`src/rtl/spm_1p_mem_initiator.sv`:
```
// Request-side initiator for a single-port, latency-1 scratchpad memory.
// Read returns are captured into a response FIFO; a credit counter reserves a slot per issued read.
module spm_1p_mem_initiator #(
    parameter int unsigned NumWords  = 1024,
    parameter int unsigned DataWidth = 128,
    parameter int unsigned ByteWidth = 8,
    parameter int unsigned RspDepth  = 3,
    localparam int unsigned AddrWidth = (NumWords > 1) ? $clog2(NumWords) : 1,
    localparam int unsigned BeWidth   = (DataWidth + ByteWidth - 1) / ByteWidth,
    localparam int unsigned CntWidth  = $clog2(RspDepth + 1)
) (
    input  logic                 clk_i,
    input  logic                 rst_i,
    input  logic                 req_valid_i,
    output logic                 req_ready_o,
    input  logic                 req_we_i,
    input  logic [AddrWidth-1:0] req_addr_i,
    input  logic [DataWidth-1:0] req_wdata_i,
    input  logic [BeWidth-1:0]   req_be_i,
    output logic                 rsp_valid_o,
    input  logic                 rsp_ready_i,
    output logic [DataWidth-1:0] rsp_rdata_o,
    output logic                 mem_req_o,
    output logic                 mem_we_o,
    output logic [AddrWidth-1:0] mem_addr_o,
    output logic [DataWidth-1:0] mem_wdata_o,
    output logic [BeWidth-1:0]   mem_be_o,
    input  logic [DataWidth-1:0] mem_rdata_i,
    output logic [CntWidth-1:0]  outstanding_o
);

    localparam int unsigned PtrWidth = (RspDepth > 1) ? $clog2(RspDepth) : 1;
    localparam logic [CntWidth-1:0] Depth   = CntWidth'(RspDepth);
    localparam logic [PtrWidth-1:0] LastPtr = PtrWidth'(RspDepth - 1);

    logic [CntWidth-1:0]  cnt_q;
    logic                 rd_pend_q;
    logic [DataWidth-1:0] fifo_q [RspDepth];
    logic [PtrWidth-1:0]  wr_ptr_q;
    logic [PtrWidth-1:0]  rd_ptr_q;
    logic [CntWidth-1:0]  fifo_cnt_q;
    logic                 accept;
    logic                 rd_accept;
    logic                 push;
    logic                 pop;

    // Writes bypass the credit check: they never occupy a response slot.
    assign req_ready_o = req_we_i | (cnt_q < Depth);
    assign accept      = req_valid_i & req_ready_o;
    assign rd_accept   = accept & ~req_we_i;

    assign mem_req_o   = accept;
    assign mem_we_o    = req_we_i;
    assign mem_addr_o  = req_addr_i;
    assign mem_wdata_o = req_wdata_i;
    assign mem_be_o    = req_be_i;

    assign push          = rd_pend_q;
    assign rsp_valid_o   = (fifo_cnt_q != '0);
    assign pop           = rsp_valid_o & rsp_ready_i;
    assign rsp_rdata_o   = fifo_q[rd_ptr_q];
    assign outstanding_o = cnt_q;

    always_ff @(posedge clk_i or posedge rst_i) begin
        if (rst_i) begin
            cnt_q      <= '0;
            rd_pend_q  <= 1'b0;
            wr_ptr_q   <= '0;
            rd_ptr_q   <= '0;
            fifo_cnt_q <= '0;
        end else begin
            rd_pend_q <= rd_accept;

            case ({rd_accept, pop})
                2'b10:   cnt_q <= cnt_q + CntWidth'(1);
                2'b01:   cnt_q <= cnt_q - CntWidth'(1);
                default: cnt_q <= cnt_q;
            endcase

            case ({push, pop})
                2'b10:   fifo_cnt_q <= fifo_cnt_q + CntWidth'(1);
                2'b01:   fifo_cnt_q <= fifo_cnt_q - CntWidth'(1);
                default: fifo_cnt_q <= fifo_cnt_q;
            endcase

            if (push) begin
                wr_ptr_q <= (wr_ptr_q == LastPtr) ? '0 : wr_ptr_q + PtrWidth'(1);
            end
            if (pop) begin
                rd_ptr_q <= (rd_ptr_q == LastPtr) ? '0 : rd_ptr_q + PtrWidth'(1);
            end
        end
    end

    // Storage is data only; validity is tracked by the pointers and count above.
    always_ff @(posedge clk_i) begin
        if (push) begin
            fifo_q[wr_ptr_q] <= mem_rdata_i;
        end
    end

endmodule

```
`config.mk`:
```
export PLATFORM = asap7
export DESIGN_NAME = spm_1p_mem_initiator
export DESIGN_NICKNAME = d
export VERILOG_FILES = /design/src/rtl/spm_1p_mem_initiator.sv
export SDC_FILE = /design/constraint.sdc
export NUM_CORES = 1
export LEC_CHECK = 0
export ABC_AREA = 1
export CORE_ASPECT_RATIO = 1.2
export CORE_MARGIN = 1
export CORE_UTILIZATION = 35
export CORNER = WC
export DETAILED_ROUTE_END_ITERATION = 7
export DONT_BUFFER_PORTS = 1
export PLACE_DENSITY = 0.61
export SLEW_MARGIN = 10
export SYNTH_ARGS = -nofsm -noshare
export SYNTH_HDL_FRONTEND = slang
export SYNTH_SLANG_ARGS = --single-unit
```
`constraint.sdc`:
```
# times in ps, capacitances in fF
create_clock -name clk_i -period 310 [get_ports clk_i]
set_input_delay 31 -clock clk_i [delete_from_list [all_inputs] [get_ports clk_i]]
set_output_delay 31 -clock clk_i [all_outputs]
set_load 1 [all_outputs]
```
==> results of run 1 <==
## worst paths after layout
| kind | cells past startpoint | slack, ps | to |
|---|---|---|---|
| max | 4 | -183 | rsp_rdata_o[65] |
| min | 5 | 8 | push |
| max reg2reg | 6 | -46 | fifo_q[0][25] |
| min reg2reg | 2 | 105 | fifo_q[1][5] |
| max in group asynchronous | 6 | 266 | rd_ptr_q[1] |
| min in group asynchronous | 6 | 10 | outstanding_o[1] |
## flip-flops by register name, indices dropped and copies added (netlist names)
| name | flops |
|---|---|
| fifo_cnt_q | 2 |
| outstanding_o | 2 |
| fifo_q | 384 |
| push | 1 |
| wr_ptr_q | 2 |
| rd_ptr_q | 2 |
## tightest hold or removal path, cell delays in order
cell    delay [ps]
BUFx2           19
BUFx2           25
NOR3x1          26
BUFx6f          32
BUFx2           30
## cell usage after synthesis, types with 2 or more instances
master       instances  area share [%]
BUFx2              223             6.4
DFFASRHQNx1          9             1.3
INVx3                2           0.057
AND2x2               3            0.10
AND3x1               2           0.069
BUFx12f             22             2.3
DFFHQNx1           384              44
NOR2x1             518              18
AO21x1             388              13
XOR2x2               5            0.32
AO221x1            128             7.3
INVx1              268             4.6
NAND2x1              3            0.10
BUFx3               17            0.58
AOI21x1              2           0.092
BUFx6f              21             1.2
## metal layers
layer	vias up	wire length (um)	global-route usage, %
M1	7080	-	-
M4	361	598	2.75
M2	9140	2130	16.5
M6	0	31	0.543
M5	92	222	1.84
M3	885	2720	15.9
M7	-	0	0
## cell type report
class,instances,area share [%]
Tap cell,218,2.10
Multi-Input combinational cell,1055,33.4
Sequential cell,393,38.1
Timing Repair Buffer,671,19.2
Clock buffer,35,2.93
Clock inverter,6,0.274
Tie cell,9,0.130
Inverter,270,3.92
## power breakdown
group / internal [W] / switching (W) / leakage, nW
Combinational: 0.00125 / 0.00107 / 2310
Clock: 0.000478 / 0.000415 / 200
Sequential: 0.00221 / 0.000408 / 1160
Total: 0.00394 / 0.00190 / 3670
## what timing repair did
item                       CTS  global route
hold endpoints to repair   400           122
gates resized for setup     74            17
setup endpoints to repair  516           518
pin swaps                   46            28
hold buffers               424           121
cloned                       5             3
setup buffers                5             0
## logic make-up after synthesis
kind of cell | after synthesis | share of synthesized area [%]
AO/OA/AOI/OAI | 518 | 20.8
XOR/XNOR | 6 | 0.378
buffers and inverters | 553 | 15.1
flip-flops | 393 | 45.4
other | 1 | 0.0172
AND/OR/NAND/NOR | 531 | 18.4
## stage by stage
stage	hold WS, ps	utilization [%]	instances	setup TNS, ps
floorplan	32.5	-	2010	-7698
global placement	39.9	34.2	2058	-14988
detailed placement	43.2	34.2	2058	-16009
CTS	-103	40.5	2533	-35179
global route	1.10	41.9	2657	-40535
finish	8.05	41.9	2657	-32068
==> results.yml, run 1 <==
global_route:
  first_global_vias: 16530
  overflow: 0
  grt_use_total_pct: 7.66
  grt_max_degree: 44
  grt_pass1_wl_um: 8460
timing:
  hold_viol_final: 0
  worstMarginPinSlew_ps: 104
  rsz0062_at_grt: "true"
  period_minus_slack_ps: 493
  relSlewSlack_pct: 67.6
  setup_viol: 517
  fmax_mhz: 2030
  drv_slew: 0
  post-route-period-util_pct: 159
  fin_skew_ps: 11.3
  fin_ws_ps: -183
drt:
  drt-initial-drc-count: 491
  via_count: 17558
  antenna_left: 0
  drc: 0
  viasPerCell: 6.61
  totalWireLength_um: 5710
  drt_first_pass_iters: 4
  avgRoutedWirePerCell_um: 2.15
floorplanning:
  placementRows: 109
  die_height_um: 31.5
  io_pins: 575
  start_util_pct: 35.2
  die_area_um2: 839
  fp.dieW_um: 26.6
  coreArea_um2: 723
setup_path:
  r2r-start: "push"
  crit_chain: "BUFx3 -> AND2x6 -> BUFx12f -> AO221x1"
  startpoint: "rd_ptr_q[1]"
  crit_arrival_ps: 462
  worst_setup_path_end_kind: "output pin"
  slowest_stage: "DFFASRHQNx1"
  crit_family: "flip-flops"
  critical_path_class: "reg -> out"
  path_buf_inv: 2
  cp.required_ps: 279
  max_stage_delay_ps: 106
  crit_fanout: 43
  start_kind: "flip-flop"
clocking:
  cts-root-buf: "BUFx8"
  clock_sinks: 393
  clock_latency_ps: 132
  htreeDepth: 1
  path_clk_slew_ps: 24
  cts_tree: "built"
  cts.path.max_buffers: 3
  numCtsBuffers: 23
placement:
  place_congestion: 0.573
  portBuffers: 0
  place_ws_ps: -45.3
  hpwl_um: 3650
  postPlaceCellArea_um2: 247
final_layout:
  multi_input_area_um2: 101
  syn_to_final_growth_pct: 19.2
  layout-drive-gt1-share_pct: 30.0
  final_cell_mix: "BUFx2 (575), NOR2x1 (517), AO21x1 (388)"
  nets: 2710
  n_antenna_cell: 0
  seq_area_um2: 115
  nFillCells: 3098
  stdcell_area_um2: 303
  mostFrequentLayoutCell: "BUFx2"
power_and_ir_drop:
  power_density_nw_per_um2: 19300
  leakage_nw: 3670
  p_total_w: 0.00584
  irDropWorstVdd_mv: 5.33
yosys:
  syn_avg_cell_area_um2: 0.127
  ys_seq_area_share_pct: 45.4
  ys.warnings.count: 1
  synth-main-ff-cell: "DFFHQNx1"
  synth-seq-cells: 393
  synth_cell_types: 23
  ys_async_sr_fraction_pct: 2.29
  synth_cells: 2002
  synthesis.area_um2: 254
job:
  drv_cap: 0
worst_hold_path:
  hold_path_class: "in -> reg"
  worstHoldStart: "req_we_i"
run_status:
  status: "complete, but fails checks"
  violations: "setup timing"
(Power assumes the default switching activity.)
==> run 2: changes to the inputs <==
SETUP_SLACK_MARGIN = 15.0   (was default)
==> results.yml, run 2 (synthesized netlist as in run 1, its figures left out) <==
run_status:
  status: "complete, but fails checks"
  violations: "setup timing"
timing:
  drv_slew: 0
  worstMarginPinSlew_ps: 106
  period_minus_slack_ps: 485
  hold_viol_final: 0
  fin_ws_ps: -175
  fin_skew_ps: 13.4
  setup_viol: 520
  relSlewSlack_pct: 67.0
  final.setup.tns_ps: -34730
  whs_ps: 4.58
  fmax_mhz: 2060
  post-route-period-util_pct: 156
  rsz0062_at_grt: "true"
setup_path:
  r2r_slack_ps: -55
  slowest_stage: "DFFASRHQNx1"
  crit_arrival_ps: 454
  crit_chain: "BUFx2 -> BUFx10 -> BUFx12f -> NOR2x1 -> AO221x1"
  crit_fanout: 14
  start_kind: "flip-flop"
  cp.required_ps: 279
  worst_setup_path_end_kind: "output pin"
  critical_path_class: "reg -> out"
  max_stage_delay_ps: 105
power_and_ir_drop:
  irDropWorstVdd_mv: 5.71
  p_total_w: 0.00599
  leakage_nw: 4240
  power_density_nw_per_um2: 18800
clocking:
  clock_latency_ps: 133
  cts-root-buf: "BUFx8"
  clock_sinks: 393
  cts_tree: "built"
  numCtsBuffers: 22
  htreeDepth: 1
  path_clk_slew_ps: 25
  cts.path.max_buffers: 3
final_layout:
  largest_reg_flops: 384
  mostFrequentLayoutCell: "BUFx2"
  post-route-util_pct: 44.1
  n_antenna_cell: 0
  stdcell_area_um2: 319
  multi_input_area_um2: 105
  final_cell_mix: "BUFx2 (586), NOR2x1 (446), AO21x1 (388)"
  nFillCells: 3069
  nets: 2775
  top_register: "fifo_q"
  layout-drive-gt1-share_pct: 34.5
  seq_area_um2: 115
  syn_to_final_growth_pct: 25.3
global_route:
  overflow: 0
  grt_pass1_wl_um: 8930
  grt_use_total_pct: 8.18
  first_global_vias: 16767
  grt_max_degree: 27
drt:
  routedLengthm2_um: 2310
  drt-initial-drc-count: 481
  totalWireLength_um: 6090
  dr_wl_m3_um: 2890
  drc: 0
  top_layer_used: "M6"
  antenna_left: 0
  wl_m4_um: 661
  via_count: 18350
  avgRoutedWirePerCell_um: 2.24
  viasPerCell: 6.75
  drt_first_pass_iters: 4
floorplanning:
  die_height_um: 31.5
  start_util_pct: 35.2
  die_area_um2: 839
  fp.dieW_um: 26.6
  placementRows: 109
  coreArea_um2: 723
  io_pins: 575
job:
  drv_cap: 0
worst_hold_path:
  hold_path_class: "in -> reg"
placement:
  postPlaceCellArea_um2: 249
  place_congestion: 0.561
  hpwl_um: 3750
  portBuffers: 0
[run 2: cell types whose count changed in the layout (fill, tap and decap cells not counted), moves of 4 or more]
cell | before | now
NOR2x1 | 517 | 446
BUFx6f | 45 | 54
BUFx4f | 6 | 19
BUFx2 | 575 | 586
BUFx5 | 4 | 0
NOR2x2 | 1 | 72
BUFx12f | 25 | 63
[run 2: final timing paths]
| kind | from | cells past startpoint | to |
|---|---|---|---|
| max reg2reg | wr_ptr_q[0] | 7 | fifo_q[0][37] |
| max in group asynchronous | rst_i | 8 | outstanding_o[1] |
| min reg2reg | fifo_q[0][6] | 2 | fifo_q[0][6] |
| min in group asynchronous | rst_i | 7 | fifo_cnt_q[0] |
| max | rd_ptr_q[1] | 5 | rsp_rdata_o[31] |
| min | req_we_i | 7 | outstanding_o[1] |
[run 2: timing repair]
action | 4_1_cts | 5_1_grt
hold buffers | 433 | 116
endpoints found under the hold margin | 400 | 112
setup endpoints to repair | 521 | 525
gates resized for setup | 195 | 87
pin swaps | 68 | 34
setup buffers | 14 | 6
cloned | 29 | 7
[run 2: cell type report]
class                           count  area share, %
Clock inverter                      5          0.137
Multi-Input combinational cell   1055           33.0
Sequential cell                   393           36.2
Tie cell                            9          0.124
Inverter                          270           3.73
Tap cell                          218           2.00
Timing Repair Buffer              737           22.2
Clock buffer                       33           2.57
[run 2: critical path: cells and delay by family (launching register included)]
kind / cells / cell delay, ps
buf+inv: 3 / 134
flops: 1 / 105
compound gates: 1 / 42
simple gates: 1 / 20
[run 2: routing by layer]
layer | global-route usage [%] | up-vias
M1 | - | 7208
M2 | 18.4 | 9620
M3 | 16.8 | 1087
M4 | 2.71 | 361
M5 | 1.75 | 74
M6 | 0.372 | 0
M7 | 0 | -
[run 2: where the power goes]
group          switching, W  internal (W)
registers          0.000441       0.00221
clock network      0.000403      0.000433
logic               0.00112       0.00138
total               0.00197       0.00402
[run 2: per-stage QoR]
| stage | cells | setup WS, ps |
|---|---|---|
| after floorplan | 2010 | -22.4 |
| after global placement | 2078 | -43.8 |
| after detailed placement | 2078 | -45.6 |
| after CTS | 2592 | -179 |
| after global routing | 2720 | -202 |
| final | 2720 | -175 |
==> run 3: changes to the inputs <==
ABC_AREA = 0   (was 1)
==> results.yml, run 3 <==
run_status:
  status: "complete, but fails checks"
  violations: "setup timing"
clocking:
  cts.path.max_buffers: 3
  clock_latency_ps: 133
  cts_tree: "built"
  numCtsBuffers: 23
  htreeDepth: 1
  path_clk_slew_ps: 24
  cts-root-buf: "BUFx8"
  clock_sinks: 393
setup_path:
  critical_path_class: "reg -> out"
  crit_chain: "BUFx6f -> BUFx12f -> BUFx6f -> NAND2x1 -> OA211x2 -> AO21x1"
  crit_arrival_ps: 458
  worst_setup_path_end_kind: "output pin"
  crit_family: "buffers and inverters"
  cp.required_ps: 279
  crit_top_cell: "BUFx6f"
  slowest_stage: "DFFASRHQNx1"
  reg2reg_depth: 7
  max_stage_delay_ps: 93
  start_kind: "flip-flop"
  path_buf_inv: 3
  cp_num_cells: 6
  crit_fanout: 10
yosys:
  synth_comb_area_leader: "compound AO/OA/AOI/OAI gates"
  yosysMostFrequentCell: "AO21x1"
  synth-main-ff-cell: "DFFHQNx1"
  synthesis.area_um2: 263
  ys.warnings.count: 1
  synth_xor_xnor_area_share_pct: 0.183
  syn_avg_cell_area_um2: 0.123
  synth_common_cells: "AO21x1 (517), DFFHQNx1 (384), NOR2x1 (384)"
  ys_async_sr_fraction_pct: 2.29
  synth.area.top_cells: "DFFHQNx1 (43%), AO21x1 (17%), NOR2x1 (13%)"
  synth_cells: 2141
  synth_fa_ha_area_share_pct: 0
  synth-compound-area-share_pct: 23.1
  synth_cell_types: 23
  synth-seq-cells: 393
  ys_seq_area_share_pct: 43.9
  yosys.area.top_type_share_pct: 42.6
  synth_simple_gate_area_share_pct: 17.7
  yosysTopAreaCell: "DFFHQNx1"
floorplanning:
  io_pins: 575
  die_area_um2: 865
  coreArea_um2: 741
  start_util_pct: 35.5
  placementRows: 110
  die_height_um: 32.0
  fp.dieW_um: 27.0
drt:
  drt_first_pass_iters: 4
  drt-initial-drc-count: 371
  wl_m4_um: 598
  via_count: 18900
  viasPerCell: 6.68
  drc: 0
  avgRoutedWirePerCell_um: 2.21
  totalWireLength_um: 6250
  top_layer_used: "M6"
  dr_wl_m3_um: 3000
  antenna_left: 0
  routedLengthm2_um: 2420
timing:
  setup_viol: 522
  fmax_mhz: 2050
  rsz0062_at_grt: "true"
  drv_slew: 0
  hold_viol_final: 0
  final.setup.tns_ps: -37506
  post-route-period-util_pct: 158
  whs_ps: 8.28
  worstMarginPinSlew_ps: 80.7
  fin_skew_ps: 11.1
  period_minus_slack_ps: 489
  fin_ws_ps: -179
  relSlewSlack_pct: 74.8
final_layout:
  nets: 2882
  largest_reg_flops: 384
  multi_input_area_um2: 111
  nFillCells: 3223
  mostFrequentLayoutCell: "BUFx2"
  top_register: "fifo_q"
  syn_to_final_growth_pct: 23.8
  final_cell_mix: "BUFx2 (565), AO21x1 (517), DFFHQNx1 (384)"
  layout-drive-gt1-share_pct: 36.6
  seq_area_um2: 115
  n_antenna_cell: 0
placement:
  hpwl_um: 3820
  place_congestion: 0.550
  portBuffers: 0
  place_ws_ps: -54.0
worst_hold_path:
  min_path_cells: 5
  hold_path_class: "in -> reg"
global_route:
  first_global_vias: 17239
  grt_max_degree: 30
  grt_pass1_wl_um: 8880
  grt_use_total_pct: 7.74
  overflow: 0
power_and_ir_drop:
  p_total_w: 0.00678
  leakage_nw: 4270
  irDropWorstVdd_mv: 6.24
  power_density_nw_per_um2: 20800
job:
  drv_cap: 0
==> run 3: cell count changes after synthesis, moves of 9 or more <==
cell and delta:
NOR2x1 -134, OA211x2 +129, AO21x1 +129, NAND2x1 +128, BUFx4f +9, AO221x1 -128
==> run 3: through the flow <==
stage               utilization, %  std cells  area, um^2
finish                        43.9       2831         325
global route                  43.9       2831         325
CTS                           40.9       2690         303
detailed placement            34.4       2188         255
global placement              34.4       2188         255
floorplan                        -       2149         264
==> run 3: cell families after synthesis <==
kind of cell,Yosys count
AOI/OAI and AO/OA,649
xor gates and xnor gates,3
buffers and inverters,565
DFF,393
other,1
and+or+nand+nor,530
==> run 3: area by class of cell <==
type	instances	share of cell area, %
Multi-Input combinational cell	1182	34.1
Inverter	265	3.59
Tap cell	220	1.97
Tie cell	9	0.121
Clock buffer	37	2.83
Sequential cell	393	35.5
Timing Repair Buffer	721	21.7
Clock inverter	4	0.184
==> run 3: worst paths after layout <==
kind | slack, ps | endpoint | startpoint
setup / recovery | -179 | rsp_rdata_o[93] | rd_ptr_q[0]
hold / removal | 8 | fifo_q[0][90] | mem_rdata_i[90]
setup reg to reg | -61 | fifo_q[0][17] | wr_ptr_q[1]
hold reg to reg | 105 | fifo_q[2][15] | fifo_q[2][15]
max in group asynchronous | 257 | rd_ptr_q[0] | rst_i
min in group asynchronous | 15 | outstanding_o[1] | rst_i
==> run 3: worst reg2reg max path, stage by stage (launching register included) <==
cell and delay, ps:
DFFASRHQNx1 107, BUFx3 40, AND3x4 58, BUFx6f 38
BUFx12f 31, BUFx12f 35, NOR2x2 14, AO21x1 25
==> run 3: layer usage <==
| metal | global-route usage, % | vias up |
|---|---|---|
| M7 | 0 | - |
| M6 | 0.510 | 0 |
| M5 | 1.71 | 76 |
| M4 | 2.43 | 343 |
| M3 | 15.5 | 1030 |
| M2 | 17.8 | 9886 |
| M1 | - | 7565 |
==> run 3: where the power goes <==
group	leakage [nW]	switching, W	total [W]	internal (W)
Sequential	1160	0.000466	0.00278	0.00232
Clock	201	0.000417	0.000904	0.000487
Combinational	2910	0.00130	0.00309	0.00179
==> run 3: timing repair <==
| item | 4_1_cts | 5_1_grt |
|---|---|---|
| hold endpoints to repair | 400 | 106 |
| hold buffers | 449 | 91 |
| gates cloned | 8 | 35 |
| setup buffers | 4 | 15 |
| resized for setup | 72 | 190 |
| pin swaps | 1 | 21 |
| endpoints found under the setup margin | 521 | 522 |
